[src/rtl/fir_pkg.sv]
// Shared definitions for the FIR datapath: FP29i layout, FPALU opcodes,
// default ALU latency and the issue-arbiter state encoding.
package fir_pkg;

    localparam int FP29I_W  = 29;
    localparam int FP_M_LSB = 0;
    localparam int FP_M_W   = 22;
    localparam int FP_E_LSB = 22;
    localparam int FP_E_W   = 6;
    localparam int FP_S_BIT = 28;

    localparam logic [1:0] OP_MUL16 = 2'b10;
    localparam logic [1:0] OP_ADD29 = 2'b11;

    localparam int ALU_LAT_DEF = 4;

    typedef enum logic [1:0] {
        S_ARB   = 2'd0,
        S_LOCK  = 2'd1,
        S_DRAIN = 2'd2
    } arb_state_e;

endpackage

[src/rtl/fpalu_rr_arbiter.sv]
// Combinational round-robin grant: first valid index strictly after ptr,
// wrapping circularly. The pointer register lives in the parent.
module fpalu_rr_arbiter #(
    parameter int NREQ = 2,
    parameter int IW   = $clog2(NREQ)
) (
    input  logic [NREQ-1:0] valid,
    input  logic [IW-1:0]   ptr,
    output logic [NREQ-1:0] grant,
    output logic [IW-1:0]   grant_idx
);

    logic [IW:0]   cand_s;
    logic [IW-1:0] idx_s;
    logic          hit_s;
    logic          found_s;

    // Scan candidates ptr+1 .. ptr+NREQ (mod NREQ), first valid wins
    always_comb begin
        grant     = '0;
        grant_idx = '0;
        found_s   = 1'b0;
        cand_s    = '0;
        idx_s     = '0;
        hit_s     = 1'b0;
        for (int off = 1; off <= NREQ; off++) begin
            cand_s    = {1'b0, ptr} + (IW+1)'(off);
            cand_s    = (cand_s >= (IW+1)'(NREQ)) ? cand_s - (IW+1)'(NREQ) : cand_s;
            idx_s     = cand_s[IW-1:0];
            hit_s     = valid[idx_s] & ~found_s;
            grant[idx_s] = grant[idx_s] | hit_s;
            grant_idx = hit_s ? idx_s : grant_idx;
            found_s   = found_s | hit_s;
        end
    end

endmodule

[src/rtl/fpalu_issue_arbiter.sv]
// Shares one pipelined FPALU between NREQ requesters: RR issue, operand launch,
// tag pipe for response routing, ALU clock enable and drain/flush.
// Optional macro FPARB_LOCK_EN enables req_lock grant holding (S_LOCK).
module fpalu_issue_arbiter
    import fir_pkg::*;
#(
    parameter int NREQ    = 2,
    parameter int ALU_LAT = ALU_LAT_DEF,
    parameter int DW      = FP29I_W
) (
    input  logic              clk,
    input  logic              rst,
    input  logic [NREQ-1:0]   req_valid,
    output logic [NREQ-1:0]   req_ready,
    input  logic [2*NREQ-1:0] req_op,
    input  logic [DW*NREQ-1:0] req_a,
    input  logic [DW*NREQ-1:0] req_b,
    input  logic [NREQ-1:0]   req_lock,
    input  logic              flush,
    output logic              flush_done,
    output logic [1:0]        alu_op,
    output logic [DW-1:0]     alu_a,
    output logic [DW-1:0]     alu_b,
    output logic              alu_clk_en,
    input  logic [DW-1:0]     alu_y,
    output logic [NREQ-1:0]   rsp_valid,
    output logic [DW-1:0]     rsp_y
);

    localparam int IW = $clog2(NREQ);

    arb_state_e      state_r;
    logic [IW-1:0]   ptr_r;
    logic [NREQ-1:0] arb_grant_s;
    logic [IW-1:0]   arb_idx_s;
    logic [NREQ-1:0] ready_s;
    logic            issue_s;
    logic [IW-1:0]   issue_idx_s;

    logic [1:0]      alu_op_r;
    logic [DW-1:0]   alu_a_r;
    logic [DW-1:0]   alu_b_r;
    logic [ALU_LAT-1:0] tag_vld_r;
    logic [IW-1:0]   tag_idx_r [ALU_LAT];
    logic [NREQ-1:0] rsp_valid_r;
    logic            flush_done_r;

    logic [1:0]      op_arr_s [NREQ];
    logic [DW-1:0]   a_arr_s  [NREQ];
    logic [DW-1:0]   b_arr_s  [NREQ];

`ifdef FPARB_LOCK_EN
    logic [IW-1:0]   lock_idx_r;
`else
    logic            unused_lock_s;
    assign unused_lock_s = ^req_lock;
`endif

    for (genvar g = 0; g < NREQ; g++) begin : g_unpack
        assign op_arr_s[g] = req_op[g*2 +: 2];
        assign a_arr_s[g]  = req_a[g*DW +: DW];
        assign b_arr_s[g]  = req_b[g*DW +: DW];
    end

    fpalu_rr_arbiter #(
        .NREQ (NREQ),
        .IW   (IW)
    ) u_rr (
        .valid     (req_valid),
        .ptr       (ptr_r),
        .grant     (arb_grant_s),
        .grant_idx (arb_idx_s)
    );

    // Ready source per state; a locked chain only ever acknowledges its owner
    always_comb begin
        ready_s = '0;
        case (state_r)
            S_ARB:   ready_s = arb_grant_s;
`ifdef FPARB_LOCK_EN
            S_LOCK:  ready_s = req_valid & (NREQ'(1'b1) << lock_idx_r);
`endif
            S_DRAIN: ready_s = '0;
            default: ready_s = '0;
        endcase
    end

    assign req_ready = ready_s & {NREQ{~rst}};
    assign issue_s   = |(req_valid & req_ready);

    // One-hot ready to index of the issuing requester
    always_comb begin
        issue_idx_s = '0;
        for (int i = 0; i < NREQ; i++) begin
            issue_idx_s = req_ready[i] ? IW'(i) : issue_idx_s;
        end
    end

    // Arbitration FSM, round-robin pointer and lock owner
    always_ff @(posedge clk or posedge rst) begin
        if (rst) begin
            state_r <= S_ARB;
            ptr_r   <= IW'(NREQ - 1);
`ifdef FPARB_LOCK_EN
            lock_idx_r <= '0;
`endif
        end else begin
            ptr_r <= issue_s ? issue_idx_s : ptr_r;
`ifdef FPARB_LOCK_EN
            lock_idx_r <= issue_s ? issue_idx_s : lock_idx_r;
`endif
            case (state_r)
                S_ARB: begin
                    if (flush) begin
                        state_r <= S_DRAIN;
`ifdef FPARB_LOCK_EN
                    end else if (issue_s && req_lock[issue_idx_s]) begin
                        state_r <= S_LOCK;
`endif
                    end else begin
                        state_r <= S_ARB;
                    end
                end
`ifdef FPARB_LOCK_EN
                S_LOCK: begin
                    if (flush) begin
                        state_r <= S_DRAIN;
                    end else if (issue_s && !req_lock[lock_idx_r]) begin
                        state_r <= S_ARB;
                    end else begin
                        state_r <= S_LOCK;
                    end
                end
`endif
                S_DRAIN: state_r <= flush ? S_DRAIN : S_ARB;
                default: state_r <= S_ARB;
            endcase
        end
    end

    // Operand launch, tag pipe and response/flush status registers
    always_ff @(posedge clk or posedge rst) begin
        if (rst) begin
            alu_op_r     <= 2'b00;
            alu_a_r      <= '0;
            alu_b_r      <= '0;
            tag_vld_r    <= '0;
            for (int k = 0; k < ALU_LAT; k++) begin
                tag_idx_r[k] <= '0;
            end
            rsp_valid_r  <= '0;
            flush_done_r <= 1'b0;
        end else begin
            if (issue_s) begin
                alu_op_r <= op_arr_s[issue_idx_s];
                alu_a_r  <= a_arr_s[issue_idx_s];
                alu_b_r  <= b_arr_s[issue_idx_s];
            end else begin
                alu_op_r <= alu_op_r;
                alu_a_r  <= alu_a_r;
                alu_b_r  <= alu_b_r;
            end
            tag_vld_r    <= {tag_vld_r[ALU_LAT-2:0], issue_s};
            tag_idx_r[0] <= issue_idx_s;
            for (int k = 1; k < ALU_LAT; k++) begin
                tag_idx_r[k] <= tag_idx_r[k-1];
            end
            // Last tag stage lines up with alu_y on the following cycle
            rsp_valid_r  <= tag_vld_r[ALU_LAT-1] ? (NREQ'(1'b1) << tag_idx_r[ALU_LAT-1]) : '0;
            flush_done_r <= flush & ~issue_s & ~(|tag_vld_r);
        end
    end

    assign alu_op     = alu_op_r;
    assign alu_a      = alu_a_r;
    assign alu_b      = alu_b_r;
    assign alu_clk_en = issue_s | (|tag_vld_r);
    assign rsp_valid  = rsp_valid_r;
    assign rsp_y      = alu_y;
    assign flush_done = flush_done_r;

endmodule
[config.mk]
export PLATFORM = asap7
export DESIGN_NAME = fpalu_issue_arbiter
export DESIGN_NICKNAME = d
export VERILOG_FILES = /design/src/rtl/fir_pkg.sv /design/src/rtl/fpalu_rr_arbiter.sv /design/src/rtl/fpalu_issue_arbiter.sv
export SDC_FILE = /design/constraint.sdc
export NUM_CORES = 1
export LEC_CHECK = 0
export ABC_AREA = 1
export BUFFER_PORTS_ARGS = -buffer_cell BUFx2_ASAP7_75t_R
export CAP_MARGIN = 40
export CORE_AREA = 2.5 2.5 15.1 15.3
export CORNER = TC
export CTS_CLUSTER_DIAMETER = 5
export DETAILED_ROUTE_END_ITERATION = 8
export DIE_AREA = 0 0 17.6 17.8
export PLACE_DENSITY = 0.88
export SYNTH_ARGS = -nofsm -noshare
export SYNTH_HDL_FRONTEND = slang
export SYNTH_SLANG_ARGS = --single-unit
export TNS_END_PERCENT = 1
[constraint.sdc]
# times in ps, capacitances in fF
create_clock -name clk -period 320 [get_ports clk]
set_input_delay 0 -clock clk [delete_from_list [all_inputs] [get_ports clk]]
set_output_delay 0 -clock clk [all_outputs]
set_load 0.5 [all_outputs]
---- Word level (Yosys, flattened, before mapping) ----
Cells that the tools add are included.
word-level totals
  register bits ........................... 74
  input bits .............................. 156
  output and inout port bits .............. 95
  word-level logic and storage cells ...... 73
cells by class
  add/sub/neg operators ................... 4
  order comparisons ....................... 7
  eq/ne operators ......................... 1
  shifts and indexed selects .............. 1
  mux-type cells .......................... 28
  bitwise logic cells ..................... 14
  reduce and logical (&&, ||, !) cells .... 6
operators with widths
  kind                                                                           number
  29-bit 2-to-1 mux                                                              6
  2-bit 2-to-1 mux                                                               7
  1-bit 2-to-1 mux                                                               12
  2-bit bitwise AND                                                              3
  2-bit greater-or-equal comparator (second input constant)                      3
  1-bit by 2-bit less-than comparator with 1-bit output (second input constant)  2
  1-bit NOT                                                                      4
  2-bit OR reduction                                                             2
  4-bit OR reduction                                                             1
  1-bit bitwise AND                                                              3
  1-bit bitwise OR                                                               3
  1-bit by 1-bit adder with 2-bit output (second input constant)                 1
  1-bit by 2-bit adder with 2-bit output (second input constant)                 1
  2-bit bitwise mux                                                              1
  1-bit demux with 1-bit select                                                  2
  2-bit equality test (second input constant)                                    1
  1-bit greater-or-equal comparator (second input constant)                      2
  1-bit logical AND                                                              2
  2-bit logical NOT                                                              1
  1-bit NOT with 2-bit output                                                    1
  1-bit by 1-bit left shift with 2-bit output (first input constant)             1
  1-bit subtractor (second input constant)                                       2

---- Longest topological paths before layout ----
Gate-level depths: netlist of the first run.
  depth after elaboration ................. 19
  mapped depth ............................ 8
  mapped depth without buffers ............ 6

---- Modules after synthesis ----
From an unflattened synthesis of the first run, not the netlist that was laid out.
unflattened totals
  cell total of the unflattened synthesis .. 604
  area, all modules ....................... 80.380 um^2
by module, submodules not included
  module               instances  cells an instance  area each (um^2)  sequential area each (um^2)
  fpalu_issue_arbiter  1          598                79.898            27.673
  fpalu_rr_arbiter     1          6                  0.481             0.000

---- Worst setup path before layout of the first run ----
OpenSTA, ideal clock, no wires.
  kind .................................... input to register
  start ................................... input port rst
  end ..................................... register alu_a_r[10] (netlist: alu_a[10])
  setup time .............................. 25.4 ps
  arrival ................................. 218.4 ps
  required time ........................... 294.6 ps
  setup slack ............................. 76.2 ps
  stages on the path ...................... 7
  buffers on the path ..................... 2
  path through ............................ INVx3 > NAND2x2 > BUFx4f > BUFx3 > OAI21x1 > NAND2x1 > OAI21x1
on the way
  cells in the longest elaborated chain, start to end .. 7
  elaborated cells on any way between the ends .. 9
  those cells by class .................... mux: 4; bitwise: 4; reduce/logical: 1
ends and longest elaborated chain
  item                                                   line                        source
  start, declared                                        fpalu_issue_arbiter.sv:12   input logic rst,
  1-bit NOT *                                            fpalu_issue_arbiter.sv:88   assign req_ready = ready_s & {NREQ{~rst}};
  2-bit bitwise AND *                                    fpalu_issue_arbiter.sv:88
  1-bit 2-to-1 mux                                       fpalu_issue_arbiter.sv:95   issue_idx_s = req_ready[i] ? IW'(i) : issue_idx_s;
  1-bit NOT with 2-bit output (not written as such)      fpalu_issue_arbiter.sv:156  alu_a_r <= a_arr_s[issue_idx_s];
  29-bit 2-to-1 mux (not written as such) (3 in series)  fpalu_issue_arbiter.sv:156
  end signal, assigned                                   fpalu_issue_arbiter.sv:156
  end signal, assigned                                   fpalu_issue_arbiter.sv:160  alu_a_r <= alu_a_r;
  end, declared                                          fpalu_issue_arbiter.sv:41   logic [DW-1:0] alu_a_r;
Every way passes the cells marked *; elsewhere a longest branch is shown, timed or not. The select of a mux whose other input is x is not followed.
A chain may end at the register's enable or synchronous reset.

---- Final worst setup path of the first run ----
  start ................................... register ptr_r
  end ..................................... register alu_a_r[20] (netlist: alu_a[20])
on the way
  cells in the longest elaborated chain, start to end .. 19
  elaborated cells on any way between the ends .. 39
  those cells by class .................... add/sub: 4; order compare: 6; mux: 18; bitwise: 8; reduce/logical: 3
ends and longest elaborated chain
  item                                                                                                                              line                        source
  start, declared                                                                                                                   fpalu_issue_arbiter.sv:33   logic [IW-1:0] ptr_r;
  start signal, assigned                                                                                                            fpalu_issue_arbiter.sv:103  ptr_r <= IW'(NREQ - 1);
  start signal, assigned                                                                                                            fpalu_issue_arbiter.sv:108  ptr_r <= issue_s ? issue_idx_s : ptr_r;
  1-bit by 1-bit adder with 2-bit output                                                                                            fpalu_rr_arbiter.sv:27      cand_s = {1'b0, ptr} + (IW+1)'(off);
  2-bit greater-or-equal comparator or 1-bit subtractor (tied branches)                                                             fpalu_rr_arbiter.sv:28      cand_s = (cand_s >= (IW+1)'(NREQ)) ? cand_s - (IW+1)'(NREQ) : cand_s;
  1-bit 2-to-1 mux                                                                                                                  fpalu_rr_arbiter.sv:28
  1-bit by 2-bit less-than comparator with 1-bit output (not written as such) or 1-bit greater-or-equal comparator (tied branches)  fpalu_rr_arbiter.sv:31      grant[idx_s] = grant[idx_s] | hit_s;
  1-bit logical AND (not written as such)                                                                                           fpalu_rr_arbiter.sv:31
  1-bit 2-to-1 mux (not written as such)                                                                                            fpalu_rr_arbiter.sv:31
  1-bit demux with 1-bit select                                                                                                     fpalu_rr_arbiter.sv:31
  2-bit bitwise AND (no line)                                                                                                       n/a
  1-bit 2-to-1 mux (not written as such) (2 in series)                                                                              fpalu_rr_arbiter.sv:31
  1-bit bitwise OR                                                                                                                  fpalu_rr_arbiter.sv:31
  2-bit bitwise mux *                                                                                                               fpalu_rr_arbiter.sv:31
  2-bit 2-to-1 mux *                                                                                                                fpalu_issue_arbiter.sv:78   case (state_r)
  2-bit bitwise AND *                                                                                                               fpalu_issue_arbiter.sv:88
  1-bit 2-to-1 mux                                                                                                                  fpalu_issue_arbiter.sv:95
  1-bit NOT with 2-bit output (not written as such)                                                                                 fpalu_issue_arbiter.sv:156
  29-bit 2-to-1 mux (not written as such) (3 in series)                                                                             fpalu_issue_arbiter.sv:156
Marks and branches as above.

==> results.cfg, run 1 <==
[synth]
synth_area_um2 = 78.5
ys_warn_count = 1
yosys.area.top_type = DFFASRHQNx1
synth_top_area_frac = 0.352
yosysSeqAreaShare = 0.352
ys_types = 22
ys_ff_latch = 73
synthCells = 589
synth.avg_cell_area_um2 = 0.133
synth_area_leaders = DFFASRHQNx1 (35%), OAI21x1 (18%), NOR3x1 (12%), NAND2x2 (9.5%), NAND2x1 (7.9%)

[power_and_ir_drop]
p_leak_nw = 84.4
p_sw_frac = 0.381
internal-power_uw = 520
clock_power_share = 0.205
vdd_drop_max_mv = 2.66
seq_power_share = 0.328
power_uw = 841
switchingPower_uw = 320
pwr-share-comb = 0.467
powerDensity_nw_per_um2 = 7100

[placement]
dp.cells = 887
globalplace.congestion = 0.549
hpwl_mm = 1.44
port_buffers = 190
place_area_um2 = 94.0

[clocking]
postCtsSetupBuffers = 0
cts_tree = built
clk_latency_ps = 63
clock_sinks = 73
path_clk_slew_ps = 22
cts_made_buffers = 9
h-tree-depth = 3
clockRootBuffer = BUFx4
clockBufferDepth = 2

[hold_path]
min-delay-start = alu_y[17]
holdPathStages = 0
min_to = rsp_y[17]
min_path_type = in -> out

[run_status]
violations = setup timing
status = finished, violations left

[floorplanning]
core_um2 = 156
dieWidth_um = 17.6
rows = 46
start_util = 0.505
die_area_um2 = 313
die_h_um = 17.8
ios = 251

[timing]
hold_ws_ps = 0.0105
period_share = 1.07
hold_viol_final = 0
max_slew_margin = 0.222
worst_slew_pin_slew_ps = 249
finalClockSkew_ps = 3.71
timing.final.crit_period_ps = 343
setup_viol = 25
slew_viol_final = 0
setup_ws_ps = -22.6
fmax_mhz = 2920

[layout]
final_cells = 1211
diodes = 0
layout-drive-gt1-share = 0.521
fin_area_um2 = 118
fin_util = 0.760
synthToLayoutAreaGrowth_pct = 50.6
fin_nets = 1270

[detailed_routing]
first_iter_violations = 160
viasPerCell = 5.85
wl_m4_um = 342
m3_length_mm = 1.23
drc_errors = 0
wl_m2_um = 684
vias = 7086
drt-wirelength-per-cell_um = 2.00
dr.pass1.iters = 4
routed_wl_mm = 2.43
ant_nets = 0

[worst_setup_path]
timing.rr.end = alu_a[20]$_DFFE_PP0P_
rrSetupSlack_ps = -23
crit_type = reg -> reg
reg2regPathDepth = 6
critPathArrivalTime_ps = 388
r2r-start = ptr_r$_DFFE_PP1P_
cp-start-kind = flop
worstPathMaxFanout = 82
endpoint_kind = flop
required_ps = 366

[global_route]
grt_pass1_wl_mm = 3.24
grt_max_degree = 83
grtUsageTotal = 0.0820
gr-total-overflow = 0
grt_pass1_vias = 6324

[run]
maxCapViolCount = 0
## metrics by stage
stage               setup TNS [ps]  setup WS, ps
floorplan                        0          76.2
global placement                 0          51.1
detailed placement               0          53.7
CTS                              0          29.1
global route                  -201         -22.7
finish                        -336         -22.6
## cells in the final DEF (no fill, tap or decap), types with 3 or more instances in the layout
master       count
NOR2x1           3
DFFASRHQNx1     73
TIEHIx1         73
BUFx3            4
BUFx4            9
NAND2x2         51
NAND2x1         71
INVx3            3
NOR3x1          58
INVx1          132
OAI21x1        121
BUFx2          500
BUFx6f           5
## timing repair
action | CTS | global route
hold endpoints to repair | 84 | 82
setup endpoints to repair | 0 | 7
hold buffers | 184 | 124
resized for setup | 0 | 2
## registers in the layout (all words and copies together) (netlist names)
name,cells
rsp_valid,2
ptr_r,1
tag_idx_r,4
alu_op,2
alu_a,29
alu_b,29
tag_vld_r,4
flush_done,1
state_r,1
## power groups by stage
stage / Combinational (mW) / Sequential, mW / Clock (mW)
final: 0.393 / 0.275 / 0.172
after global routing: 0.411 / 0.277 / 0.182
after detailed placement: 0.301 / 0.281 / 0
after CTS: 0.354 / 0.275 / 0.175
after global placement: 0.295 / 0.280 / 0
after floorplan: 0.218 / 0.279 / 0
## routing by layer
layer | up-vias | share of wire | track usage
M1 | 2728 | - | -
M2 | 3687 | 0.28 | 0.146
M3 | 481 | 0.51 | 0.164
M4 | 176 | 0.14 | 0.0499
M5 | 14 | 0.067 | 0.0424
M6 | 0 | 0.0016 | 0.00218
M7 | - | 0 | 0
## final cells by class
cell class | instances | area [µm²]
timing repair buffer | 511 | 38.7
clock buffer | 12 | 1.24
sequential | 73 | 27.7
tie | 73 | 3.19
tap | 92 | 2.68
multi-input combinational | 311 | 38.5
inverter | 135 | 6.05
clock inverter | 4 | 0.335
fill | 604 | 37.3
## cells in the mapped netlist, drive strengths merged
cell and number:
AND3 1, AND4 1, AO21 1, AOI21 1, AOI211 1, BUF 69, DFFASRHQN 73, INV 135
NAND2 122, NOR2 3, NOR3 60, OAI21 121, TIEHI 1
## worst max-delay path by stage
| stage | startpoint | endpoint | slack (ps) | depth (start not counted) |
|---|---|---|---|---|
| 2_1_floorplan | rst | alu_a[10]$_DFFE_PP0P_ | 76 | 7 |
| 3_3_place_gp | state_r[1]$_DFF_PP0_ | alu_a[25]$_DFFE_PP0P_ | 51 | 6 |
| 3_5_place_dp | state_r[1]$_DFF_PP0_ | alu_a[25]$_DFFE_PP0P_ | 54 | 6 |
| 4_1_cts | state_r[1]$_DFF_PP0_ | req_ready[1] | 29 | 4 |
| 5_1_grt | ptr_r$_DFFE_PP1P_ | alu_a[23]$_DFFE_PP0P_ | -23 | 6 |
| 6_report | ptr_r$_DFFE_PP1P_ | alu_a[20]$_DFFE_PP0P_ | -23 | 6 |
## critical path, stage by stage, from the launching register on
cell	delay [ps]
DFFASRHQNx1	73
OAI21x1	33
BUFx24	40
NOR3x1	37
BUFx2	31
OAI21x1	12
BUFx2	20
## cell families (layout without fill, tap and decap cells)
family	Yosys count	after routing	share of synthesized area
other	1	73	0.000557
buffers and inverters	204	662	0.161
AND/OR/NAND/NOR	187	187	0.302
flip-flops	73	73	0.352
AO/OA/AOI/OAI	124	124	0.185
No activity file was read; power rests on OpenSTA's default activity.
==> run 2, diff against run 1 <==
Settings changed: CORE_AREA 2.5 2.5 15.1 15.3 to 2.5 2.5 14 16.4, CTS_CLUSTER_SIZE from default to 28, DIE_AREA 0 0 17.6 17.8 to 0 0 16.5 18.9.
==> run 2 against run 1 <==
Compared with the run above:
- the flow finishes with violations (hold timing, setup timing)
- clock skew is 0.64 ps higher
- clock-buffer cell count up 3
- combinational power down 1%
- critical path depth did not move
- power up 2.5%
- highest routed layer unchanged
==> results.cfg, run 2 (synthesized netlist as in run 1, its figures left out) <==
[run_status]
status = finished, violations left
violations = hold timing, setup timing

[floorplanning]
ios = 251
die_h_um = 18.9
start_util = 0.508
dieWidth_um = 16.5
core_um2 = 155
die_area_um2 = 312
rows = 50

[detailed_routing]
drt-wirelength-per-cell_um = 1.97
viasPerCell = 5.80
routed_wl_mm = 2.39
vias = 7042
dr.pass1.iters = 4
first_iter_violations = 176
drc_errors = 0
ant_nets = 0

[timing]
fmax_mhz = 2860
hold_ws_ps = -1.31
setup_viol = 20
setup_ws_ps = -30.2
hold_viol_final = 4
max_slew_margin = 0.199
tns_ps = -259
period_share = 1.09
worst_slew_pin_slew_ps = 256
timing.final.crit_period_ps = 350
finalClockSkew_ps = 4.36
slew_viol_final = 0

[power_and_ir_drop]
vdd_drop_max_mv = 2.67
power_uw = 862
seq_power_share = 0.319
clock_power_share = 0.230
pwr-share-comb = 0.450
p_sw_frac = 0.366
p_leak_nw = 83.6
internal-power_uw = 546
powerDensity_nw_per_um2 = 7310
switchingPower_uw = 315

[global_route]
grt_pass1_wl_mm = 3.26
grt_pass1_vias = 6305
grt_max_degree = 75
grtUsageTotal = 0.0835
gr-total-overflow = 0

[layout]
fin_nets = 1266
final_common_cell = BUFx2
synthToLayoutAreaGrowth_pct = 50.2
final_cells = 1215
mostFrequentLayoutCells = BUFx2 (498), INVx1 (132), OAI21x1 (121)
fin_area_um2 = 118
diodes = 0
layout-drive-gt1-share = 0.518

[clocking]
path_clk_slew_ps = 23
clock_sinks = 73
clockBufferDepth = 2
cts_made_buffers = 9
h-tree-depth = 3
cts_tree = built
postCtsSetupBuffers = 0
clockRootBuffer = BUFx4
clk_latency_ps = 64

[worst_setup_path]
required_ps = 368
cp-start-kind = flop
r2r-start = ptr_r$_DFFE_PP1P_
endpoint_kind = flop
worstSetupStartpoint = ptr_r$_DFFE_PP1P_
worstPathMaxFanout = 68
critPathArrivalTime_ps = 399
crit_type = reg -> reg

[placement]
dp_slack_ps = 47.3
hpwl_mm = 1.44
port_buffers = 190
place_area_um2 = 93.6
dp.cells = 893
globalplace.congestion = 0.558

[run]
maxCapViolCount = 0

[hold_path]
min_path_type = in -> async
run 2: repair_timing:
action | CTS | global route
endpoints found under the setup margin | 0 | 20
hold buffers | 184 | 122
hold endpoints to repair | 99 | 96
resized for setup | 0 | 2
run 2: metal layers:
| layer | part of all wire | global-route usage | vias up | wire length [µm] |
|---|---|---|---|---|
| M1 | - | - | 2721 | - |
| M2 | 0.28 | 0.150 | 3653 | 666 |
| M3 | 0.51 | 0.166 | 479 | 1210 |
| M4 | 0.13 | 0.0425 | 169 | 312 |
| M5 | 0.083 | 0.0495 | 20 | 198 |
| M6 | 0.00084 | 0.00240 | 0 | 2 |
| M7 | 0 | 0 | - | 0 |
run 2: worst paths after layout:
kind                       depth (start not counted)                      to  slack, ps
max                                                6   alu_op[0]$_DFFE_PP0P_        -30
min                                                4    state_r[1]$_DFF_PP0_         -1
max reg2reg                                        6   alu_op[0]$_DFFE_PP0P_        -30
min reg2reg                                        1  tag_idx_r[0]$_DFF_PP0_         44
max in group asynchronous                          5   alu_b[16]$_DFFE_PP0P_        236
min in group clk                                   0               rsp_y[25]       0.01
run 2: power by group through the flow:
stage               registers, mW  clock network [mW]  logic [mW]
floorplan                   0.279                   0       0.218
global placement            0.280                   0       0.293
detailed placement          0.281                   0       0.298
CTS                         0.275               0.200       0.351
global route                0.277               0.210       0.407
finish                      0.275               0.199       0.388
run 2: through the flow:
stage,util,hold WS [ps]
6_report,0.763,-1.31
5_1_grt,0.763,-0.887
4_1_cts,0.705,-42.8
3_5_place_dp,0.606,0.0104
3_3_place_gp,0.604,0.0104
2_1_floorplan,-,-10.4
run 2: final cells by class:
class,count,area [µm²]
Multi-Input combinational cell,311,38.3
Timing Repair Buffer,507,37.9
Fill cell,597,36.6
Sequential cell,73,27.7
Inverter,135,6.05
Tie cell,73,3.19
Tap cell,100,2.92
Clock buffer,15,1.79
Clock inverter,1,0.0729
run 2: critical path, stage by stage (launching register included):
cell	delay, ps
DFFASRHQNx1	76
OAI21x1	30
BUFx10	39
NOR3x1	42
BUFx2	33
OAI21x1	14
BUFx2	21
==> run 3, diff against run 2 <==
Settings changed: SETUP_SLACK_MARGIN from default to 50.0.
==> run 3 against run 2 <==
Compared with the run above:
- via count is 3.1% higher
- flip-flop and latch count stayed put
- critical path type unchanged
- the run now ends clean
- fmax is 10% higher
- clock power hardly changed
- worst hold slack better by 1.3 ps
- critical endpoint is now alu_a[22]$_DFFE_PP0P_
==> results.cfg, run 3 (synthesized netlist as in run 1, its figures left out) <==
[detailed_routing]
vias = 7263
viasPerCell = 5.94
dr.pass1.iters = 4
wl_m2_um = 713
drc_errors = 0
drt-wirelength-per-cell_um = 2.13
ant_nets = 0
m3_length_mm = 1.33
routed_wl_mm = 2.60
wl_m4_um = 321
first_iter_violations = 204

[global_route]
grt_pass1_wl_mm = 3.33
grt_pass1_vias = 6368
grtUsageTotal = 0.0847
gr-total-overflow = 0
grt_max_degree = 75

[power_and_ir_drop]
p_sw_frac = 0.372
power_uw = 852
powerDensity_nw_per_um2 = 7070
pwr-share-comb = 0.444
clock_power_share = 0.233
switchingPower_uw = 317
internal-power_uw = 535
seq_power_share = 0.323
p_leak_nw = 86.0
vdd_drop_max_mv = 2.94

[timing]
worst_slew_pin_slew_ps = 213
max_slew_margin = 0.335
hold_viol_final = 0
tns_ps = 0
setup_viol = 0
hold_ws_ps = 0.0106
finalClockSkew_ps = 3.80
slew_viol_final = 0
period_share = 0.995
rsz0062_at_grt = true
timing.final.crit_period_ps = 318
fmax_mhz = 3140

[floorplanning]
ios = 251
core_um2 = 155
rows = 50
dieWidth_um = 16.5
die_area_um2 = 312
start_util = 0.508
die_h_um = 18.9

[clocking]
clockBufferDepth = 2
h-tree-depth = 3
clock_sinks = 73
clk_latency_ps = 63
path_clk_slew_ps = 24
clockRootBuffer = BUFx4
cts_made_buffers = 9
cts_tree = built

[worst_setup_path]
crit_type = reg -> reg
required_ps = 365
critPathArrivalTime_ps = 364
endpoint_kind = flop
worstPathMaxFanout = 68
cp-start-kind = flop

[run]
maxCapViolCount = 0

[placement]
port_buffers = 190
hpwl_mm = 1.44
globalplace.congestion = 0.558
dp.cells = 893

[layout]
fin_util = 0.780
fin_nets = 1273
diodes = 0
mostFrequentLayoutCells = BUFx2 (499), INVx1 (132), OAI21x1 (121)
final_common_cell = BUFx2
synthToLayoutAreaGrowth_pct = 53.5
final_cells = 1222
layout-drive-gt1-share = 0.538

[run_status]
status = finished, final reports clean

[hold_path]
min_path_type = in -> out
## run 3: final cells by class
cell class                 instances  area [µm²]
fill                             572        34.0
timing repair buffer             513        39.3
clock inverter                     1      0.0729
tap                              100        2.92
inverter                         135        6.05
tie                               73        3.19
sequential                        73        27.7
multi-input combinational        311        39.5
timing repair inverter             1      0.0875
clock buffer                      15        1.79
## run 3: timing repair
action | CTS | global route
endpoints found under the hold margin | 100 | 59
setup buffers | 0 | 3
pin swaps | 1 | 15
setup endpoints to repair | 2 | 40
hold buffers | 183 | 124
resized for setup | 6 | 28
gates cloned | 1 | 2
## run 3: path summary, 6_finish.rpt
check                                        from                      to  slack [ps]  cells after the start
setup / recovery                ptr_r$_DFFE_PP1P_   alu_a[22]$_DFFE_PP0P_           2                      5
hold / removal                          alu_y[25]               rsp_y[25]        0.01                      0
setup reg to reg                ptr_r$_DFFE_PP1P_   alu_a[22]$_DFFE_PP0P_           2                      5
hold reg to reg            tag_idx_r[1]$_DFF_PP0_  tag_idx_r[0]$_DFF_PP0_          45                      1
max in group asynchronous                     rst   alu_b[13]$_DFFE_PP0P_         210                      6
min in group asynchronous                     rst  tag_idx_r[2]$_DFF_PP0_          18                      5
## run 3: per-layer routing
metal  up-vias  GRT usage  share of wire
M1        2735          -              -
M2        3791      0.153           0.27
M3         538      0.170           0.51
M4         179     0.0387           0.12
M5          20     0.0529          0.089
M6           0    0.00240        0.00077
M7           -          0              0
## run 3: power groups by stage
stage                     Clock, mW  Combinational [mW]  Sequential [mW]
after floorplan                   0               0.218            0.279
after global placement            0               0.293            0.280
after detailed placement          0               0.298            0.281
after CTS                     0.200               0.336            0.275
after global routing          0.208               0.397            0.277
final                         0.198               0.379            0.276
## run 3: worst max-delay path, stage by stage, from the launching register on
cell	delay [ps]
DFFASRHQNx1	75
OAI21x1	42
BUFx12f	37
NOR3x2	39
BUFx2	29
OAI21x1	12
## run 3: stage by stage
stage,setup slack (ps),area (µm²)
2_1_floorplan,76.2,81.7
3_3_place_gp,48.9,93.3
3_5_place_dp,47.3,93.6
4_1_cts,50.3,109
5_1_grt,-9.08,121
6_report,1.54,121
